## config.mk

```make
export PLATFORM = asap7
export DESIGN_NAME = stp_sr_rx_fifo
export DESIGN_NICKNAME = d
export VERILOG_FILES = /design/src/rtl/stp_sr_rx_fifo_pkg.sv /design/src/rtl/rx_word_fifo.sv /design/src/rtl/stp_sr_rx_fifo.sv
export SDC_FILE = /design/constraint.sdc
export NUM_CORES = 1
export LEC_CHECK = 0
export ABC_AREA = 1
export BUFFER_PORTS_ARGS = -buffer_cell BUFx2_ASAP7_75t_R
export CORE_MARGIN = 1
export CORE_UTILIZATION = 60
export CORNER = WC
export DETAILED_ROUTE_END_ITERATION = 12
export GPL_TIMING_DRIVEN = 0
export PLACE_DENSITY_LB_ADDON = 0.12
export SLEW_MARGIN = 25
export SYNTH_ARGS = -nofsm -noshare
export SYNTH_HDL_FRONTEND = slang
export SYNTH_HIERARCHICAL = 1
export SYNTH_MINIMUM_KEEP_SIZE = 0
export SYNTH_SLANG_ARGS = --single-unit
```

## constraint.sdc

```tcl
# times in ps, capacitances in fF
create_clock -name clk -period 1040 [get_ports clk]
set_input_delay 156 -clock clk [delete_from_list [all_inputs] [get_ports clk]]
set_output_delay 156 -clock clk [all_outputs]
set_load 5 [all_outputs]
```

## src/rtl/stp_sr_rx_fifo_pkg.sv

```systemverilog
// Shared definitions for the serial receive shifter and its word buffer.
package stp_sr_rx_fifo_pkg;

    // Order in which serial bits are assembled into a received word.
    typedef enum logic {
        LSB_FIRST = 1'b0,
        MSB_FIRST = 1'b1
    } bit_order_e;

    // Default word width and buffer depth used by the receiver.
    localparam int DEFAULT_DATA_W     = 8;
    localparam int DEFAULT_FIFO_DEPTH = 4;

endpackage

```

## src/rtl/rx_word_fifo.sv

```systemverilog
// Synchronous word FIFO with occupancy count, head-of-queue output that reads
// zero while empty, and a drop strobe for pushes that find no free entry.
module rx_word_fifo #(
    parameter int DATA_W = stp_sr_rx_fifo_pkg::DEFAULT_DATA_W,
    parameter int DEPTH  = stp_sr_rx_fifo_pkg::DEFAULT_FIFO_DEPTH
) (
    input  logic                     clk_i,
    input  logic                     rst_i,
    input  logic                     push_i,
    input  logic [DATA_W-1:0]        push_data_i,
    input  logic                     pop_req_i,
    output logic [DATA_W-1:0]        head_o,
    output logic                     valid_o,
    output logic [$clog2(DEPTH):0]   count_o,
    output logic                     drop_o
);
    import stp_sr_rx_fifo_pkg::*;

    localparam int PTR_W = $clog2(DEPTH);
    localparam int CNT_W = PTR_W + 1;

    logic [DATA_W-1:0] mem_q [DEPTH];
    logic [PTR_W-1:0]  wr_ptr_q, wr_ptr_d;
    logic [PTR_W-1:0]  rd_ptr_q, rd_ptr_d;
    logic [CNT_W-1:0]  count_q, count_d;
    logic              empty, full, pop, wr;

    // Occupancy decode, push/pop qualification and next pointer/count values.
    always_comb begin
        empty    = (count_q == '0);
        full     = (count_q == CNT_W'(DEPTH));
        pop      = !empty && pop_req_i;
        // A full FIFO still takes a word when the head leaves in the same cycle.
        wr       = push_i && (!full || pop);
        drop_o   = push_i && full && !pop;
        wr_ptr_d = wr  ? wr_ptr_q + PTR_W'(1) : wr_ptr_q;
        rd_ptr_d = pop ? rd_ptr_q + PTR_W'(1) : rd_ptr_q;
        unique case ({wr, pop})
            2'b10:   count_d = count_q + CNT_W'(1);
            2'b01:   count_d = count_q - CNT_W'(1);
            default: count_d = count_q;
        endcase
    end

    // Pointer and count state; pointers wrap naturally at the power-of-two depth.
    always_ff @(posedge clk_i or posedge rst_i) begin
        if (rst_i) begin
            wr_ptr_q <= '0;
            rd_ptr_q <= '0;
            count_q  <= '0;
        end else begin
            wr_ptr_q <= wr_ptr_d;
            rd_ptr_q <= rd_ptr_d;
            count_q  <= count_d;
        end
    end

    // Storage array; contents are only meaningful below the count, so no reset.
    always_ff @(posedge clk_i) begin
        if (wr) begin
            mem_q[wr_ptr_q] <= push_data_i;
        end
    end

    // Head word is forced to zero while nothing is buffered.
    always_comb begin
        valid_o = !empty;
        head_o  = empty ? '0 : mem_q[rd_ptr_q];
        count_o = count_q;
    end

endmodule

```

## src/rtl/stp_sr_rx_fifo.sv

```systemverilog
// Serial-to-parallel receiver: shifts SDA_sync on qualified SCL rising edges,
// pushes each completed word into a small FIFO, and flags dropped words.
module stp_sr_rx_fifo #(
    parameter int DATA_W     = stp_sr_rx_fifo_pkg::DEFAULT_DATA_W,
    parameter int MSB_FIRST  = 1,
    parameter int FIFO_DEPTH = stp_sr_rx_fifo_pkg::DEFAULT_FIFO_DEPTH
) (
    input  logic                          clk,
    input  logic                          rst,
    input  logic                          SDA_sync,
    input  logic                          rising_edge,
    input  logic                          rx_enable,
    input  logic                          frame_clr,
    output logic [DATA_W-1:0]             rx_data,
    output logic                          rx_valid,
    input  logic                          rx_ready,
    output logic                          word_done,
    output logic [$clog2(DATA_W)-1:0]     bit_cnt,
    output logic [$clog2(FIFO_DEPTH):0]   fifo_count,
    output logic                          overflow,
    input  logic                          overflow_clr
);
    import stp_sr_rx_fifo_pkg::*;

    localparam int CNT_W = $clog2(DATA_W);
    localparam bit_order_e ORDER = (MSB_FIRST != 0) ? stp_sr_rx_fifo_pkg::MSB_FIRST
                                                    : stp_sr_rx_fifo_pkg::LSB_FIRST;

    logic [DATA_W-1:0] shreg_q, shreg_d, shifted;
    logic [CNT_W-1:0]  bit_cnt_q, bit_cnt_d;
    logic              word_done_q, overflow_q, overflow_d;
    logic              shift_en, last_bit, word_push, fifo_drop;

    // Shift/count next state; frame_clr overrides any coincident sample.
    always_comb begin
        shift_en  = rx_enable && rising_edge;
        last_bit  = (bit_cnt_q == CNT_W'(DATA_W - 1));
        if (ORDER == stp_sr_rx_fifo_pkg::MSB_FIRST) begin
            shifted = {shreg_q[DATA_W-2:0], SDA_sync};
        end else begin
            shifted = {SDA_sync, shreg_q[DATA_W-1:1]};
        end
        shreg_d   = shreg_q;
        bit_cnt_d = bit_cnt_q;
        word_push = 1'b0;
        if (frame_clr) begin
            shreg_d   = '0;
            bit_cnt_d = '0;
        end else if (shift_en) begin
            shreg_d = shifted;
            if (last_bit) begin
                // The completing bit goes straight into the pushed word.
                bit_cnt_d = '0;
                word_push = 1'b1;
            end else begin
                bit_cnt_d = bit_cnt_q + CNT_W'(1);
            end
        end
    end

    // Sticky overflow: a new drop wins over a clear in the same cycle.
    always_comb begin
        if (fifo_drop) begin
            overflow_d = 1'b1;
        end else if (overflow_clr) begin
            overflow_d = 1'b0;
        end else begin
            overflow_d = overflow_q;
        end
    end

    // Receiver state registers.
    always_ff @(posedge clk or posedge rst) begin
        if (rst) begin
            shreg_q     <= '0;
            bit_cnt_q   <= '0;
            word_done_q <= 1'b0;
            overflow_q  <= 1'b0;
        end else begin
            shreg_q     <= shreg_d;
            bit_cnt_q   <= bit_cnt_d;
            word_done_q <= word_push;
            overflow_q  <= overflow_d;
        end
    end

    rx_word_fifo #(
        .DATA_W (DATA_W),
        .DEPTH  (FIFO_DEPTH)
    ) u_fifo (
        .clk_i       (clk),
        .rst_i       (rst),
        .push_i      (word_push),
        .push_data_i (shifted),
        .pop_req_i   (rx_ready),
        .head_o      (rx_data),
        .valid_o     (rx_valid),
        .count_o     (fifo_count),
        .drop_o      (fifo_drop)
    );

    // Status outputs.
    always_comb begin
        bit_cnt   = bit_cnt_q;
        word_done = word_done_q;
        overflow  = overflow_q;
    end

endmodule

```

# After elaboration in Yosys (flattened, before gate mapping)
# Memory sizes are Yosys's and may differ from the RTL's.
# Cells that the tools add are included.
# classes
n_eq_ne	4
mux	14
reduce_logical	13
n_addsub	5
# op_table
operator	count
7-bit 2-to-1 mux	2
3-bit 2-to-1 mux	3
8-bit 2-to-1 mux	1
1-bit 2-to-1 mux	7
3-bit by 1-bit adder with 3-bit output, second input constant	2
3-bit equality test, second input constant	2
3-bit case mux with 2 select lines	1
2-bit nonzero test	3
1-bit logical AND	5
2-bit by 1-bit adder with 2-bit output, second input constant	2
1-bit logical NOT	3
3-bit logical NOT	1
3-bit by 1-bit subtractor with 3-bit output, second input constant	1
2-bit by 1-bit equality test with 1-bit output, second input constant	1
2-bit equality test, second input constant	1
1-bit logical OR	1
# totals
out_inout_bits	17
ff_bits	19
mem_bits_rw	32
memories	1
# mem_list
name	depth	word_bits	rd	rd_clocked_by_memory_dff	wr	line	text
u_fifo.mem_q	4	8	1	0	1	rx_word_fifo.sv:22	logic [DATA_W-1:0] mem_q [DEPTH];

# Depth between registers and ports, before layout
# depth
depth_word	7
mapped_depth	10

# Hierarchy
# The synthesis kept the hierarchy.
# by_module_without_submodules
mod	seq_area_each_um2	n_inst	area_per_inst_um2	cells_per_inst
rx_word_fifo	11.985	1	28.679	196
stp_sr_rx_fifo	4.549	1	8.690	59

# Worst setup path before layout
# No wires, ideal clock.
# synth_path
path_type	register to output
startpoint	reg u_fifo.count_q[1] (netlist: u_fifo/count_o[1])
endpoint	out rx_data[0]
setup_slack_ps	518.8
t_arrival_ps	365.2
path_stages_with_launch	4
n_path_buf	0
cell_sequence	DFFASRHQNx1 NAND3x1 INVx1 AOI21x1
# synth_via
elab_chain_len	2
# synth_lines
item	line	text
start: declaration	rx_word_fifo.sv:25	logic [CNT_W-1:0] count_q, count_d;
start signal: assignment	rx_word_fifo.sv:54	count_q <= count_d;
3-bit logical NOT	rx_word_fifo.sv:30	empty = (count_q == '0);
8-bit 2-to-1 mux	rx_word_fifo.sv:68	head_o = empty ? '0 : mem_q[rd_ptr_q];
end: declaration	stp_sr_rx_fifo.sv:14	output logic [DATA_W-1:0] rx_data,
# Every way passes these cells.

# Worst setup path in the final report
# layout_path
startpoint	reg u_fifo.rd_ptr_q[1]
endpoint	out rx_data[6]
# layout_via
elab_chain_len	2
# layout_lines
item	line	text
start: declaration	rx_word_fifo.sv:24	logic [PTR_W-1:0] rd_ptr_q, rd_ptr_d;
start signal: assignment	rx_word_fifo.sv:53	rd_ptr_q <= rd_ptr_d;
memory 4 x 8 bit	n/a	
8-bit 2-to-1 mux	rx_word_fifo.sv:68	
# Every way passes these cells.

==> impl_results.md <==
- Cells after synthesis: 255
- Fin crit share: 63.3%
- DR WL M4: 40 um
- Post_cts resized: 0
- Overall routed net length: 563 um
- CTS root buf: BUFx2
- Router iterations before antenna repair: 3
- Pwr dens: 3230 nW/um^2
- Worst Path Buf+Inv: 3
- Post-Syn Area: 37.4 um^2
- Grt total ovfl: 0
- # diodes: 0
- Max IR drop VDD: 1110 uV
- Worst-path clk slew: 72 ps
- Placement Setup Slack: 489 ps
- Synth cell types: 27
- Worst skew pair latency: 86 ps
- Total GRT Usage: 7.47%
- CTS tree: done
- Setup TNS: 0 ps
- CTS buffer count: 5
- PnR worst setup slack: 381 ps
- Wire length on M2: 215 um
- DRT antenna net count: 0
- Total chip power: 136 uW
- Layout cell share with drive strength beyond 1: 22.7%
- Slowest CP cell: DFFASRHQNx1
- Startpoint Class: flop
- Max_slew headroom: 48.6%
- I/O pin total: 25
- Max-cap violations: 0
- Global-route wire length before repair: 957 um
- Largest net degree at the start of global routing: 16
- Slew @ Worst Pin: 164 ps
- Final min period: 659 ps
- Ys async rst share: 37.3%
- Most common cell after layout, fill and taps aside: OAI21x1
- Most frequent cells in the layout: OAI21x1, NAND2x1, AO21x1
- Post-DP HPWL: 445 um
- Post-route cell area: 42.3 um^2
- Die area: 97.8 um^2
- RSZ-0062 raised after global routing: no
- Avg Inst Size Synth: 0.147 um^2
- Synthesis-to-finish area growth: 13.1%
- Drt first-iter violations: 16
- Nets: 311
- Final Hold Vio Count: 0
- Most used flip-flop cell after synthesis: DFFHQNx1
- Worst path arrival time: 503 ps
- DR vias/cell: 6.25
- Reg2reg setup slack: 534 ps
- Yosys warning count: 33
- Placement Rows: 28
- Die Y: 9.89 um
- M3 wire len: 294 um
- Hold_ws: 68.6 ps
- Synthesis-stage register bit count: 51
- Seq/Total Area, Yosys: 44.2%
- Placed cell areas: 41.5 um^2
- Crit-path leading delay family: buffers and inverters
- Crit end category: output pin
- Port bufs: 24
- DRC viols: 0
- LEAKAGE: 487 nW
- Worst Path Max Fanout: 10
- Core area: 59.2 um^2
- Detail-routed net length per standard cell: 1.56 um
- Initial core utilization: 63.1%
- Hold Path Class: flop to flop
- CTS H-tree lvls: 2
- CP Class: flop to output pin
- Hold-fix buffer count after cts: 0
- Worst path max stage delay: 138 ps
- CTS sink count: 51
- Fin. max-slew vios: 0
- Setup Skew: 9.76 ps
- CP Data Required Time: 884 ps
- Status: completed
- Vias in the first global route: 2175
- Routability Congestion: 0.539
- Max frequency: 1.52 GHz
- Total number of vias: 2249
- Post-CTS setup buffers: 0
- Critical-path cell list: INVx1 > BUFx2 > AO21x1 > AO21x1 > AOI21x1 > BUFx2
- Clock Tree Buf Depth: 2
- Die X-Extent: 9.89 um
- Final Setup Violations: 0
-- worst paths after layout --
check	startpoint	end	cells after the start
setup / recovery	u_fifo/rd_ptr_q[1]	rx_data[6]	6
hold / removal	shreg_q[2]	shreg_q[3]	1
setup reg to reg	bit_cnt[0]	u_fifo/mem_q[3][7]	10
hold reg to reg	shreg_q[2]	shreg_q[3]	1
max in group asynchronous	rst	shreg_q[1]	2
min in group asynchronous	rst	u_fifo/count_o[0]	2
-- per-stage QoR --
stage,util (%),instances
6_report,71.4,360
5_1_grt,71.4,360
4_1_cts,71.4,360
3_5_place_dp,70.1,352
3_3_place_gp,70.1,352
2_1_floorplan,-,272
-- final cells by class --
type	instances	area [um^2]
buffer	11	1.85
clock buffer	7	0.685
clock inverter	1	0.0729
fill	333	16.9
inverter	27	1.36
multi-input combinational	164	17.5
sequential	51	16.5
tap	56	1.63
tie	19	0.831
timing repair buffer	24	1.75
-- flip-flops by register name, summed over array words and instances (netlist names) --
signal and flops:
bit_cnt 3, overflow 1, shreg_q 7, u_fifo/count_o 3, u_fifo/mem_q 32, u_fifo/rd_ptr_q 2
u_fifo/wr_ptr_q 2, word_done 1
-- synthesized netlist by cell type (all sizes together), types with 2 or more instances --
cell | instances | share of area [%]
BUF | 11 | 5.0
NAND2 | 48 | 12
TIEHI | 2 | 0.23
AND3 | 4 | 0.98
DFFASRHQN | 19 | 19
XOR2 | 6 | 2.6
NAND3 | 5 | 2.1
AO21 | 33 | 7.7
DFFHQN | 32 | 25
NOR2 | 7 | 2.1
AND2 | 3 | 1.0
AOI21 | 10 | 3.1
OAI21 | 45 | 14
INV | 27 | 3.6
-- metal layers --
layer  global-route usage, %  vias to the layer above  part of all wire, %
M3                      15.5                       78                   52
M2                      16.3                     1254                   38
M6                         0                        0                    0
M4                      2.60                       14                  7.1
M1                         -                      903                    -
M5                      2.02                        0                  2.3
M7                         0                        -                    0
-- worst reg2reg max path, stage delays in order (launching register included) --
cell         delay [ps]
DFFASRHQNx1         133
INVx4                26
AND3x2               50
AND2x4               35
INVx2                17
AOI21x1              55
NAND2x2              41
NOR2x2               50
BUFx12f              47
NAND2x2              16
OAI21x1              13
-- kinds of logic (layout without fill, tap and decap cells) --
family                 Yosys count  count (layout)  share of synthesized area [%]
flip-flops                      51              51                           44.2
AND/OR/NAND/NOR                 69              69                           19.0
buffers and inverters           38              70                           8.58
other                            2              19                          0.234
AO/OA/AOI/OAI                   88              88                           24.9
XOR/XNOR                         7               7                           3.00
-- power by group --
| group | switching [mW] | internal [mW] |
|---|---|---|
| Combinational | 0.0393 | 0.0281 |
| Sequential | 0.00283 | 0.0428 |
| Clock | 0.0142 | 0.00878 |
(Power assumes the default switching activity.)
